$ cat config.mk
export PLATFORM = ihp-sg13g2
export DESIGN_NAME = sr_cmd_arbiter
export DESIGN_NICKNAME = d
export VERILOG_FILES = /design/src/rtl/sr_cmd_arbiter.sv
export SDC_FILE = /design/constraint.sdc
export NUM_CORES = 1
export LEC_CHECK = 0
export BUFFER_PORTS_ARGS = -buffer_cell sg13g2_buf_2
export CORE_MARGIN = 20
export CORE_UTILIZATION = 56
export DETAILED_ROUTE_END_ITERATION = 10
export GPL_ROUTABILITY_DRIVEN = 0
export PLACE_DENSITY_LB_ADDON = 0.08
export SLEW_MARGIN = 10
export SYNTH_ARGS = -nofsm -noshare
export SYNTH_HDL_FRONTEND = slang
export SYNTH_SLANG_ARGS = --single-unit
$ cat constraint.sdc
create_clock -name clk -period 2.3 [get_ports clk]
set_input_delay 0.345 -clock clk [delete_from_list [all_inputs] [get_ports clk]]
set_output_delay 0.345 -clock clk [all_outputs]
set_load 0.05 [all_outputs]
$ cat src/rtl/sr_cmd_arbiter.sv
// sr_cmd_arbiter
//   Round-robin arbiter that shares a bank of NUM_FLAGS SR flops between
//   NUM_REQ requesters. One command is granted at a time and turned into a
//   clean s or r pulse of PULSE_CYCLES clocks, followed by a done pulse.
//   s_out and r_out are never high on the same bit.
//
// Ports
//   clk        rising-edge clock
//   reset      asynchronous, active-low reset
//   req        request per requester, held until gnt
//   op         per requester: 1 = set, 0 = clear
//   idx        per requester flag index, slice i = idx[i*IDXW +: IDXW]
//   gnt        one-hot, 1-cycle grant pulse (first DRIVE cycle)
//   done       one-hot, 1-cycle completion pulse
//   s_out      set pulses to the SR bank
//   r_out      reset pulses to the SR bank
//   flag_state shadow copy of the bank (only with SR_CMD_SHADOW_EN)
//   busy       high whenever the FSM is not idle
//
// Build option
//   SR_CMD_SHADOW_EN : adds flag_state and skips the pulse for commands that
//                      would not change the flag.
//
// State table
//   state    | meaning
//   ST_IDLE  | waiting; arbitrates among req every cycle
//   ST_DRIVE | s/r pulse on the latched flag; gnt on the first cycle
//   ST_DONE  | outputs quiet, done pulse to the winner
module sr_cmd_arbiter #(
  parameter int NUM_REQ      = 4,
  parameter int NUM_FLAGS    = 8,
  parameter int PULSE_CYCLES = 2,
  localparam int IDXW        = (NUM_FLAGS > 1) ? $clog2(NUM_FLAGS) : 1
) (
  input  logic                    clk,
  input  logic                    reset,
  input  logic [NUM_REQ-1:0]      req,
  input  logic [NUM_REQ-1:0]      op,
  input  logic [NUM_REQ*IDXW-1:0] idx,
  output logic [NUM_REQ-1:0]      gnt,
  output logic [NUM_REQ-1:0]      done,
  output logic [NUM_FLAGS-1:0]    s_out,
  output logic [NUM_FLAGS-1:0]    r_out,
`ifdef SR_CMD_SHADOW_EN
  output logic [NUM_FLAGS-1:0]    flag_state,
`endif
  output logic                    busy
);

  localparam int RIDW = (NUM_REQ > 1) ? $clog2(NUM_REQ) : 1;
  localparam int CNTW = (PULSE_CYCLES > 1) ? $clog2(PULSE_CYCLES) : 1;

  typedef enum logic [1:0] {
    ST_IDLE  = 2'd0,
    ST_DRIVE = 2'd1,
    ST_DONE  = 2'd2
  } state_t;

  state_t              state_q, state_d;
  logic [RIDW-1:0]     last_q;
  logic [RIDW-1:0]     win_q;
  logic                op_q;
  logic [IDXW-1:0]     idx_q;
  logic [CNTW-1:0]     cnt_q;

  logic                pick_valid;
  logic [RIDW-1:0]     pick_id;
  logic [RIDW:0]       cand;
  logic                cmd_op;
  logic [IDXW-1:0]     cmd_idx;
  logic [NUM_FLAGS-1:0] dec;
  logic                skip_d;

  logic [NUM_REQ-1:0]   gnt_d, done_d;
  logic [NUM_FLAGS-1:0] s_d, r_d;

  // Round-robin scan starting just after the last winner. cand is one bit
  // wider than an id so the wrap needs only a single subtraction.
  always_comb begin
    pick_valid = 1'b0;
    pick_id    = '0;
    cand       = '0;
    for (int k = 1; k <= NUM_REQ; k++) begin
      cand = {1'b0, last_q} + (RIDW+1)'(k);
      if (cand >= (RIDW+1)'(NUM_REQ))
        cand = cand - (RIDW+1)'(NUM_REQ);
      if (!pick_valid && req[cand[RIDW-1:0]]) begin
        pick_valid = 1'b1;
        pick_id    = cand[RIDW-1:0];
      end
    end
  end

  // In IDLE the command comes straight from the winner so the pulse can be
  // registered on the same edge as the grant; afterwards the latched copy.
  always_comb begin
    cmd_op  = op_q;
    cmd_idx = idx_q;
    if (state_q == ST_IDLE) begin
      cmd_op  = op[pick_id];
      cmd_idx = idx[pick_id*IDXW +: IDXW];
    end
  end

  // Out-of-range indices decode to all zeros, so they never pulse.
  always_comb begin
    dec = '0;
    for (int f = 0; f < NUM_FLAGS; f++)
      dec[f] = (cmd_idx == IDXW'(f));
  end

`ifdef SR_CMD_SHADOW_EN
  logic                 skip_q;
  logic [NUM_FLAGS-1:0] flag_q;
  logic                 noop;

  assign noop   = |(dec & (cmd_op ? flag_q : ~flag_q));
  assign skip_d = (state_q == ST_IDLE) ? noop : skip_q;
`else
  assign skip_d = 1'b0;
`endif

  always_comb begin
    state_d = state_q;
    case (state_q)
      ST_IDLE:  if (pick_valid) state_d = ST_DRIVE;
      ST_DRIVE: if (cnt_q == '0) state_d = ST_DONE;
      ST_DONE:  state_d = ST_IDLE;
      default:  state_d = ST_IDLE;
    endcase
  end

  // Next values of the registered outputs. A skipped (no-op) command still
  // spends its grant cycle in DRIVE, with the pulse masked.
  always_comb begin
    gnt_d  = '0;
    done_d = '0;
    s_d    = '0;
    r_d    = '0;
    if (state_q == ST_IDLE && pick_valid)
      gnt_d[pick_id] = 1'b1;
    if (state_q == ST_DRIVE && cnt_q == '0)
      done_d[win_q] = 1'b1;
    if (state_d == ST_DRIVE && !skip_d) begin
      if (cmd_op) s_d = dec;
      else        r_d = dec;
    end
  end

  always_ff @(posedge clk or negedge reset) begin
    if (!reset) begin
      state_q <= ST_IDLE;
      last_q  <= RIDW'(NUM_REQ-1);
      win_q   <= '0;
      op_q    <= 1'b0;
      idx_q   <= '0;
      cnt_q   <= '0;
      gnt     <= '0;
      done    <= '0;
      s_out   <= '0;
      r_out   <= '0;
      busy    <= 1'b0;
    end else begin
      state_q <= state_d;
      gnt     <= gnt_d;
      done    <= done_d;
      s_out   <= s_d;
      r_out   <= r_d;
      busy    <= (state_d != ST_IDLE);
      if (state_q == ST_IDLE && pick_valid) begin
        win_q  <= pick_id;
        last_q <= pick_id;
        op_q   <= cmd_op;
        idx_q  <= cmd_idx;
        cnt_q  <= skip_d ? '0 : CNTW'(PULSE_CYCLES-1);
      end else if (state_q == ST_DRIVE && cnt_q != '0) begin
        cnt_q <= cnt_q - CNTW'(1);
      end
    end
  end

`ifdef SR_CMD_SHADOW_EN
  // Shadow follows the bank on the last DRIVE edge of a real pulse.
  always_ff @(posedge clk or negedge reset) begin
    if (!reset) begin
      skip_q <= 1'b0;
      flag_q <= '0;
    end else begin
      if (state_q == ST_IDLE && pick_valid)
        skip_q <= noop;
      if (state_q == ST_DRIVE && cnt_q == '0 && !skip_q)
        flag_q <= op_q ? (flag_q | dec) : (flag_q & ~dec);
    end
  end

  assign flag_state = flag_q;
`endif

endmodule

After elaboration in Yosys (flattened, before gate mapping)
Cells that the tools add are included.

word-level totals
  register bits = 36
  logic and storage cells = 98

cells by class
  add/sub/neg operators = 9
  multiply operators = 1
  $lt $le $gt $ge = 12
  eq/ne operators = 9
  shift operators = 1
  multiplexer cells = 39
  bitwise operators = 1
  reductions and logical operators = 15

operators by type and width
  cell                                                                number
  two-way mux 8 bit                                                   4
  two-way mux 2 bit                                                   10
  less-than comparator 2 x 3 -> 1 bit (second input constant)         6
  two-way mux 1 bit                                                   14
  equality test 3 bit (second input constant)                         4
  greater-or-equal comparator 3 bit (second input constant)           4
  variable part select 12 x 5 -> 3 bit                                1
  binary-select mux 1 bit (select 2 bit)                              5
  logical AND 1 bit                                                   8
  two-way mux 4 bit                                                   2
  subtractor 2 x 1 -> 2 bit (second input constant)                   4
  adder 2 x 2 -> 3 bit (second input constant)                        2
  equality test 3 x 2 -> 1 bit (second input constant)                2
  demux 1 bit (select 2 bit)                                          2
  equality test 2 x 1 -> 1 bit (second input constant)                2
  greater-or-equal comparator 2 x 1 -> 1 bit (second input constant)  2
  multiplier 2 x 2 -> 4 bit (second input constant)                   1
  case mux 2 bit (2 select lines)                                     1
  nonzero test 2 bit                                                  2
  adder 2 x 1 -> 3 bit (second input constant)                        1
  adder 2 x 3 -> 3 bit (second input constant)                        1
  equality test 3 x 1 -> 1 bit (second input constant)                1
  logical NOT 1 bit                                                   3
  logical NOT 3 bit                                                   1
  other kinds (4)                                                     4

Depth between registers and ports, before layout
Gate-level depths: netlist (run 1).

  depth after elaboration = 21
  mapped depth = 9

Least setup slack after synthesis (run 1)
No wires, ideal clock.

  path type = input-to-reg
  start = input port req[3]
  end = register s_out[3]
  library setup time = 0.122 ns
  data arrival time = 1.322 ns
  setup slack = 0.856 ns
  stages = 8
  path buffers = 1
  path through = nor2b_1 > a21oi_1 > o21ai_1 > buf_4 > mux2_1 > a221oi_1 > or2_2 > nor2_1

on the way
  cells in the longest elaborated chain, start to end = 18
  elaborated cells on any way between the ends = 34
  those cells by class = 1 x mul; 2 x eq/ne; 1 x shift; 24 x mux; 6 x reduce/logical

ends and longest elaborated chain
  element                                  RTL line  source
  start: declaration                       37        input logic [NUM_REQ-1:0] req,
  binary-select mux 1 bit (select 2 bit)   87        if (!pick_valid && req[cand[RIDW-1:0]]) begin
  two-way mux 1 bit (not written as such)  87
  two-way mux 1 bit                        87
  logical NOT 1 bit                        87
  logical AND 1 bit                        87
  two-way mux 1 bit                        87
  logical NOT 1 bit                        87
  logical AND 1 bit                        87
  [... 3 more ...]                         n/a
  two-way mux 2 bit                        87
  multiplier 2 x 2 -> 4 bit                101       cmd_idx = idx[pick_id*IDXW +: IDXW];
  variable part select 12 x 5 -> 3 bit     101
  two-way mux 3 bit                        99        if (state_q == ST_IDLE) begin
  equality test 3 x 2 -> 1 bit             109       dec[f] = (cmd_idx == IDXW'(f));
  two-way mux 8 bit                        145       if (cmd_op) s_d = dec;
  two-way mux 8 bit (*)                    144       if (state_d == ST_DRIVE && !skip_d) begin
  net s_d[3]                               75        logic [NUM_FLAGS-1:0] s_d, r_d;
  end signal: assignment                   160       s_out <= '0;
  end signal: assignment                   167       s_out <= s_d;
  end: declaration                         42        output logic [NUM_FLAGS-1:0] s_out,

The timed path passes the listed nets; every way through them passes the cells marked *. The select of a mux whose other input is x is not followed.
A chain may end at the register's enable or synchronous reset.

Worst setup path after layout (run 1)
  start = input port req[3]
  end = register r_out[3]

on the way
  cells in the longest elaborated chain, start to end = 18
  elaborated cells on any way between the ends = 34
  those cells by class = 1 x mul; 2 x eq/ne; 1 x shift; 24 x mux; 6 x reduce/logical

ends and longest elaborated chain
  element                                  RTL line  source
  binary-select mux 1 bit (select 2 bit)   87
  two-way mux 1 bit (not written as such)  87
  two-way mux 1 bit                        87
  logical NOT 1 bit                        87
  logical AND 1 bit                        87
  two-way mux 1 bit                        87
  logical NOT 1 bit                        87
  logical AND 1 bit                        87
  [... 3 more ...]                         n/a
  two-way mux 2 bit                        87
  multiplier 2 x 2 -> 4 bit                101
  variable part select 12 x 5 -> 3 bit     101
  two-way mux 3 bit                        99
  equality test 3 x 2 -> 1 bit             109
  two-way mux 8 bit                        145
  two-way mux 8 bit (*)                    144
  net r_d[3]                               75
  end signal: assignment                   168       r_out <= r_d;
  end: declaration                         43        output logic [NUM_FLAGS-1:0] r_out,

Marked as above.

==> flow_metrics.py, run 1 <==
metrics = {
    "run_status": {
        "status": "complete, no violations",
    },
    "timing": {
        "max_freq_mhz": 582,
        "relSlewSlack": 0.843,
        "fin_worst_skew_ns": 0.00512,
        "fin_crit_ns": 1.72,
        "rsz0062_at_grt": "no",
        "slew_viol_final": 0,
        "drv_fanout": 0,
        "hold_viol": 0,
        "tightest_slew_ns": 0.394,
        "timing.setup.tns_ns": 0,
        "setup-violations-final": 0,
        "post-route-period-util": 0.747,
    },
    "global_routing": {
        "grt-ovfl-total": 0,
        "grtUsagemetal4": 0,
        "busiest_layer": "Metal2",
        "track_usage": 0.0587,
        "metal2_usage": 0.151,
        "antenna_found_initial": 0,
        "grt.metal3_usage": 0.0919,
        "grt_max_degree": 9,
        "grt_pass1_vias": 1228,
        "grt_pass1_wl_um": 7930,
    },
    "clock_network": {
        "clkTransAtPathRegs_ns": 0.04,
        "clock_latency_ns": 0.21,
        "ctsHoldBuffers": 0,
        "cts_setup_buffers": 0,
        "cts_buffers": 9,
        "ctsResizeCount": 0,
        "cts_tree": "done",
        "h-tree-depth": 3,
        "cts_root_buffer": "buf_4",
        "cts_max_path_buffers": 2,
        "cts.sinks": 36,
    },
    "logic_synthesis": {
        "muxShareOfSynthArea": 0.0958,
        "synth_area_per_cell_um2": 19.7,
        "netlist_instances": 146,
        "synth_area_leaders": "dfrbpq_1, mux2_1, nor2_1, mux4_1, inv_1",
        "synthesis.nets": 168,
        "synth-compound-area-share": 0.0598,
        "synth_comb_area_leader": "simple AND/OR/NAND/NOR gates",
        "synth-xor-area-share": 0,
        "synth_cell_type_count": 24,
        "synth_top_cell_by_area": "dfrbpq_1",
        "synth_seq_cells": 36,
        "yosys_warnings": 1,
        "yosysSeqAreaShare": 0.612,
        "synth_top_cell_area_share": 0.612,
        "yosys.area_share.simple": 0.191,
        "netlist_area_um2": 2880,
    },
    "final_layout": {
        "fin_area_um2": 3470,
        "syn2layout_area_growth_pct": 20.5,
        "fin_nets": 230,
        "mostFrequentLayoutCells": "buf_2, dfrbpq_1, nor2_1",
        "antenna_cells": 0,
        "mostFrequentLayoutCell": "buf_2",
        "drive_gt1_frac": 0.276,
    },
    "floorplanning": {
        "num_tap_cells": 0,
        "die_w_um": 112,
        "core_um2": 4870,
        "fp.dieArea_um2": 12500,
        "die_height_um": 112,
        "initial_core_util": 0.592,
        "rows": 18,
        "pin_count": 47,
    },
    "drt": {
        "drt_pass1_iterations": 4,
        "ant_nets": 0,
        "wirelength_um": 5080,
        "via_count": 1228,
        "drt_iter0_drc": 84,
        "wl_per_cell_um": 24.2,
        "routed_via_density": 5.85,
        "drc_errors": 0,
    },
    "worst_setup_path": {
        "worst-path-buf-inv": 2,
        "startpoint_type": "primary input",
        "slowest_delay_ns": 0.33,
        "path_cells": "buf_2 -> nor2b_1 -> a21oi_1 -> o21ai_1 -> buf_1 -> mux2_1 -> a221oi_1 -> or2_1 -> nor2_1",
        "required_ns": 2.39,
        "crit_type": "primary input to flip-flop",
        "r2r_start": "last_q[1]",
        "path_max_fanout": 8,
        "critPathSlowestCell": "o21ai_1",
        "crit_family": "compound AO/OA/AOI/OAI gates",
        "startpoint": "req[3]",
        "crit_arrival_ns": 1.81,
        "endpoint_kind": "flip-flop",
    },
    "placement": {
        "dpl_cell_area_um2": 3320,
        "post-dp-hpwl_um": 4090,
        "io_buffer_count": 46,
    },
    "power": {
        "power_density_nw_per_um2": 639,
        "max-vdd-ir-drop_v": 0.00330,
        "p_leak_nw": 107,
    },
    "min_path": {
        "min_path_type": "flip-flop to flip-flop",
        "hp-start": "win_q[0]",
    },
    "flow_run": {
        "cap_viol_max_count": 0,
    },
}
==> worst register-to-register path, stage delays in order, from the launching register on <==
cell      delay [ns]
dfrbpq_1        0.23
nand2_1         0.05
a21oi_1         0.07
o21ai_1         0.33
buf_1           0.26
mux2_1          0.20
a221oi_1        0.19
or2_1           0.16
nor2_1          0.06
==> metrics by stage <==
step / setup WS, ns / power, mW / std cells / util / hold WS, ns
final: 0.581 / 2.22 / 210 / 0.713 / 0.271
after global routing: 0.540 / 2.33 / 210 / 0.713 / 0.290
after CTS: 0.616 / 2.23 / 210 / 0.713 / 0.274
after detailed placement: 0.388 / 1.94 / 197 / 0.682 / 0.257
after global placement: 0.456 / 1.92 / 197 / 0.682 / 0.252
after floorplan: 0.856 / 1.75 / 146 / - / 0.244
==> report_power, final <==
part           internal [mW]  switching [mW]
sequential              1.12          0.0683
combinational          0.290           0.459
clock                  0.148           0.136
==> sequential cells by signal, summed over array words and instances, names as in the netlist <==
| signal | count |
|---|---|
| last_q | 2 |
| s_out | 8 |
| r_out | 8 |
| win_q | 2 |
| busy | 1 |
| op_q | 1 |
| gnt | 4 |
| state_q | 2 |
| done | 4 |
| idx_q | 3 |
| cnt_q | 1 |
==> cell families (layout without fill, tap and decap cells) <==
kind of cell           count (synthesis)  in the layout
DFF                                   36             36
buffers and inverters                 17             81
AOI/OAI and AO/OA                     16             16
and+or+nand+nor                       64             64
muxes                                 13             13
==> metal layers <==
layer | up-vias | wire, µm
Metal1 | 648 | -
Metal2 | 567 | 2610
Metal3 | 13 | 2390
Metal4 | 0 | 77
Metal5 | - | 0
==> worst paths after layout <==
check                             end  slack [ns]  cells past startpoint
setup / recovery             r_out[3]        0.58                      9
hold / removal                done[2]        0.27                      1
setup reg to reg             r_out[3]        0.63                      8
hold reg to reg               done[2]        0.27                      1
max in group asynchronous    r_out[5]        1.44                      3
min in group asynchronous  state_q[0]        0.34                      1
==> cell type report <==
class                   instances  area (µm²)
clock buffers                   9         131
clock inverters                 4        21.8
fillers                       229        1400
inverters                      12        65.3
multi-input cells              93         998
flip-flops and latches         36        1760
repair buffers                 56         490
==> cell usage after synthesis (all sizes together) <==
cell / n
a21o: 2
a21oi: 7
a221oi: 3
a22oi: 2
and2: 5
buf: 5
dfrbpq: 36
inv: 12
mux2: 11
mux4: 2
nand2: 7
nand2b: 5
nand3: 4
nand3b: 2
nor2: 23
nor2b: 6
nor3: 7
nor4: 2
o21ai: 2
or2: 3
No activity file was read; power rests on OpenSTA's default activity.
==> inputs of run 2 (changes only) <==
- CORE_UTILIZATION: 56 -> 52
- clock period: 2.3 -> 1.7 ns (I/O delays scaled with it)
==> flow_metrics.py, run 2 (synthesis results as in run 1) <==
metrics = {
    "worst_setup_path": {
        "startpoint_type": "flip-flop",
        "path_cells": "mux2_1 -> a22oi_1 -> o21ai_1 -> buf_1 -> mux4_1 -> nor2b_1 -> a21oi_1 -> nor2_1",
        "slowest_delay_ns": 0.24,
        "startpoint": "last_q[1]",
        "path_max_fanout": 8,
        "crit_type": "flip-flop to flip-flop",
        "worst-path-buf-inv": 1,
        "r2r_start": "last_q[1]",
        "crit_arrival_ns": 1.64,
        "crit_family": "multiplexers",
        "critPathSlowestCell": "dfrbpq_1",
        "endpoint_kind": "flip-flop",
        "reg2reg_depth": 8,
        "required_ns": 1.79,
        "r2r-end": "s_out[5]",
        "r2r_setup_slack_ns": 0.15,
    },
    "min_path": {
        "min_path_type": "primary input to asynchronous set/reset pin",
    },
    "floorplanning": {
        "die_w_um": 114,
        "rows": 18,
        "die_height_um": 114,
        "initial_core_util": 0.573,
        "core_um2": 5030,
        "num_tap_cells": 0,
        "pin_count": 47,
        "fp.dieArea_um2": 13100,
    },
    "power": {
        "p_leak_nw": 117,
        "power_density_nw_per_um2": 865,
        "max-vdd-ir-drop_v": 0.00507,
    },
    "final_layout": {
        "drive_gt1_frac": 0.274,
        "fin_area_um2": 3480,
        "syn2layout_area_growth_pct": 21.0,
        "fin_nets": 232,
        "nFillCells": 242,
        "mostFrequentLayoutCell": "buf_2",
        "reg.largest.list": "r_out: 8 flops, s_out: 8 flops",
        "mostFrequentLayoutCells": "buf_2, dfrbpq_1, nor2_1",
        "antenna_cells": 0,
    },
    "drt": {
        "drt_pass1_iterations": 4,
        "drc_errors": 0,
        "routed_via_density": 5.84,
        "wl_per_cell_um": 24.5,
        "wirelength_um": 5190,
        "drt_iter0_drc": 27,
        "via_count": 1238,
        "ant_nets": 0,
    },
    "timing": {
        "tightest_slew_ns": 0.328,
        "max_freq_mhz": 645,
        "fin_worst_skew_ns": 0.00488,
        "drv_fanout": 0,
        "hold_viol": 0,
        "relSlewSlack": 0.869,
        "setup-violations-final": 0,
        "rsz0062_at_grt": "no",
        "slew_viol_final": 0,
        "post-route-period-util": 0.913,
        "fin_crit_ns": 1.55,
        "worst_slack_ns": 0.149,
    },
    "clock_network": {
        "ctsHoldBuffers": 0,
        "cts_max_path_buffers": 2,
        "cts_setup_buffers": 0,
        "clkTransAtPathRegs_ns": 0.04,
        "clock_latency_ns": 0.22,
        "ctsResizeCount": 0,
        "cts_tree": "done",
        "cts_root_buffer": "buf_4",
        "cts.sinks": 36,
        "cts_buffers": 9,
        "h-tree-depth": 3,
    },
    "global_routing": {
        "grt_pass1_vias": 1309,
        "grt-ovfl-total": 0,
        "grt_max_degree": 9,
        "track_usage": 0.0591,
        "grt_pass1_wl_um": 8110,
        "antenna_found_initial": 0,
    },
    "placement": {
        "io_buffer_count": 46,
        "pre_cts_slack_ns": -0.00498,
        "dpl_cell_area_um2": 3330,
        "post-dp-hpwl_um": 4080,
    },
    "flow_run": {
        "cap_viol_max_count": 0,
    },
    "run_status": {
        "status": "complete, no violations",
    },
}
-- run 2: cell types whose count changed in the layout (fill, tap and decap cells not counted), sizes merged --
cell and delta:
buf +2
-- run 2: cell type report --
cell class	count	area (µm²)	area share
clock buffers	9	131	0.0375
clock inverters	4	21.8	0.00625
inverters	12	65.3	0.0187
multi-input cells	93	998	0.286
flip-flops and latches	36	1760	0.506
repair buffers	58	504	0.145
-- run 2: routing by layer --
metal | global-route usage | routed length [µm] | up-vias
Metal5 | 0 | 0 | -
Metal1 | - | - | 647
Metal3 | 0.0995 | 2610 | 15
Metal2 | 0.142 | 2530 | 576
Metal4 | 0 | 48 | 0
-- run 2: power breakdown --
group	switching (mW)	internal (mW)
clock network	0.184	0.201
logic	0.627	0.399
registers	0.0928	1.51
-- run 2: worst max-delay path by stage --
stage               endpoint  slack [ns]  cells after the start
finish              s_out[5]        0.15                      8
CTS                 s_out[2]        0.15                      8
global placement    s_out[2]        0.05                      9
global route        s_out[5]        0.01                      8
detailed placement  s_out[2]      -0.005                      9
floorplan           s_out[3]        0.35                      8
-- run 2: worst register-to-register path, stage by stage, from the launching register on --
cell,delay (ns)
dfrbpq_1,0.24
mux2_1,0.19
a22oi_1,0.09
o21ai_1,0.15
buf_1,0.20
mux4_1,0.21
nor2b_1,0.12
a21oi_1,0.14
nor2_1,0.09
-- run 2: through the flow --
stage,instances,util,hold WS [ns],power (mW),TNS (ns)
finish,212,0.693,0.269,3.01,0
global placement,199,0.662,0.253,2.61,0
global route,212,0.693,0.255,3.16,0
detailed placement,199,0.662,0.258,2.64,-0.00498
floorplan,146,-,0.244,2.37,0
CTS,212,0.693,0.265,3.03,0
==> inputs of run 3 (changes only) <==
- CORE_UTILIZATION: 52 -> 53
- CTS_BUF_LIST: unset -> sg13g2_buf_4 sg13g2_buf_8
==> flow_metrics.py, run 3 (synthesis results as in run 1) <==
metrics = {
    "run_status": {
        "status": "complete, no violations",
    },
    "clock_network": {
        "cts_buffers": 9,
        "cts.sinks": 36,
        "ctsHoldBuffers": 0,
        "clock_latency_ns": 0.22,
        "h-tree-depth": 3,
        "cts_tree": "done",
        "cts_max_path_buffers": 2,
        "cts_root_buffer": "buf_4",
        "clkTransAtPathRegs_ns": 0.05,
    },
    "placement": {
        "post-dp-hpwl_um": 4100,
        "dpl_cell_area_um2": 3320,
        "io_buffer_count": 46,
    },
    "drt": {
        "wirelength_um": 5170,
        "routed_via_density": 5.75,
        "drt_pass1_iterations": 4,
        "ant_nets": 0,
        "drt_iter0_drc": 68,
        "wl_per_cell_um": 24.4,
        "drc_errors": 0,
        "via_count": 1219,
    },
    "timing": {
        "holdWs_ns": 0.263,
        "drv_fanout": 0,
        "tightest_slew_ns": 0.258,
        "setup-violations-final": 0,
        "fin_worst_skew_ns": 0.00837,
        "fin_crit_ns": 1.57,
        "max_freq_mhz": 635,
        "rsz0062_at_grt": "no",
        "relSlewSlack": 0.897,
        "slew_viol_final": 0,
        "post-route-period-util": 0.926,
        "hold_viol": 0,
    },
    "power": {
        "power_density_nw_per_um2": 868,
        "seq_power_share": 0.530,
        "swShare": 0.301,
        "p_sw_mw": 0.911,
        "p_comb_frac": 0.341,
        "pwr-share-clk": 0.129,
        "max-vdd-ir-drop_v": 0.00721,
        "finalPower_mw": 3.03,
        "p_leak_nw": 115,
        "p_int_mw": 2.12,
    },
    "worst_setup_path": {
        "path_max_fanout": 8,
        "endpoint_kind": "flip-flop",
        "required_ns": 1.79,
        "crit_arrival_ns": 1.67,
        "slowest_delay_ns": 0.23,
        "startpoint_type": "flip-flop",
        "critPathSlowestCell": "dfrbpq_1",
        "path_cells": "nand2_1 -> a21oi_1 -> o21ai_1 -> buf_1 -> mux2_1 -> a221oi_1 -> or2_1 -> nor2_1",
        "crit_type": "flip-flop to flip-flop",
    },
    "final_layout": {
        "nFillCells": 239,
        "antenna_cells": 0,
        "utilization": 0.698,
        "mostFrequentLayoutCell": "buf_2",
        "syn2layout_area_growth_pct": 21.2,
        "drive_gt1_frac": 0.283,
        "reg.largest.list": "r_out: 8 flops, s_out: 8 flops",
        "mostFrequentLayoutCells": "buf_2, dfrbpq_1, nor2_1",
        "fin_nets": 232,
        "fin_area_um2": 3490,
        "seqCellArea_um2": 1760,
        "multi_input_area_um2": 1000,
    },
    "floorplanning": {
        "pin_count": 47,
        "die_height_um": 114,
        "num_tap_cells": 0,
        "initial_core_util": 0.576,
        "rows": 18,
        "fp.dieArea_um2": 12900,
        "die_w_um": 114,
        "core_um2": 5000,
    },
    "min_path": {
        "min_path_type": "primary input to asynchronous set/reset pin",
    },
    "global_routing": {
        "grt-ovfl-total": 0,
        "antenna_found_initial": 0,
        "track_usage": 0.0578,
        "grt_pass1_vias": 1233,
        "grt_max_degree": 9,
        "grt_pass1_wl_um": 7910,
    },
    "flow_run": {
        "cap_viol_max_count": 0,
    },
}
[run 3: changes by cell type in the layout (fill, tap and decap cells not counted)]
| cell | before | now |
|---|---|---|
| buf_1 | 12 | 11 |
| buf_2 | 46 | 47 |
| nor2_1 | 23 | 22 |
| nor2_2 | 0 | 1 |
[run 3: final timing paths]
kind                       endpoint  slack [ns]  cells past startpoint       from
max                        r_out[5]        0.13                      8  last_q[1]
min                          gnt[1]        0.26                      1      reset
max reg2reg                r_out[5]        0.13                      8  last_q[1]
min reg2reg                 done[2]        0.27                      1   win_q[0]
max in group asynchronous  s_out[5]        1.16                      2      reset
min in group clk            done[2]        0.27                      1   win_q[0]
[run 3: worst max-delay path, delay by kind of cell, from the launching register on]
kind	cells	cell delay, ns
DFF	1	0.23
and+or+nand+nor	3	0.29
muxes	1	0.20
AOI/OAI and AO/OA	3	0.49
buffers and inverters	1	0.23
[run 3: area by class of cell]
cell class              instances  area share
clock inverters                 4     0.00624
repair buffers                 58       0.145
multi-input cells              93       0.287
clock buffers                   9      0.0374
inverters                      12      0.0187
flip-flops and latches         36       0.505
[run 3: repair_timing]
item | in CTS | in global routing
endpoints found under the setup margin | 0 | 16
setup buffers | 0 | 1
gates resized for setup | 0 | 1
[run 3: per-layer routing]
metal / vias to the layer above / global-route usage / routed length [µm]
Metal5: - / 0 / 0
Metal4: 0 / 0.00227 / 170
Metal3: 24 / 0.0955 / 2410
Metal2: 546 / 0.139 / 2580
Metal1: 649 / - / -
[run 3: stage by stage]
step / cells / setup slack, ns / setup TNS (ns)
floorplan: 146 / 0.346 / 0
global placement: 198 / 0.0895 / 0
detailed placement: 198 / -0.0147 / -0.0381
CTS: 211 / 0.0951 / 0
global route: 212 / 0.0230 / 0
finish: 212 / 0.126 / 0
[run 3: power groups by stage]
stage                     Sequential, mW  Combinational (mW)  Clock, mW
final                               1.60                1.03      0.391
after global routing                1.62                1.11      0.436
after CTS                           1.61                1.02      0.403
after detailed placement            1.62                1.02          0
after global placement              1.61               0.995          0
after floorplan                     1.82               0.557          0
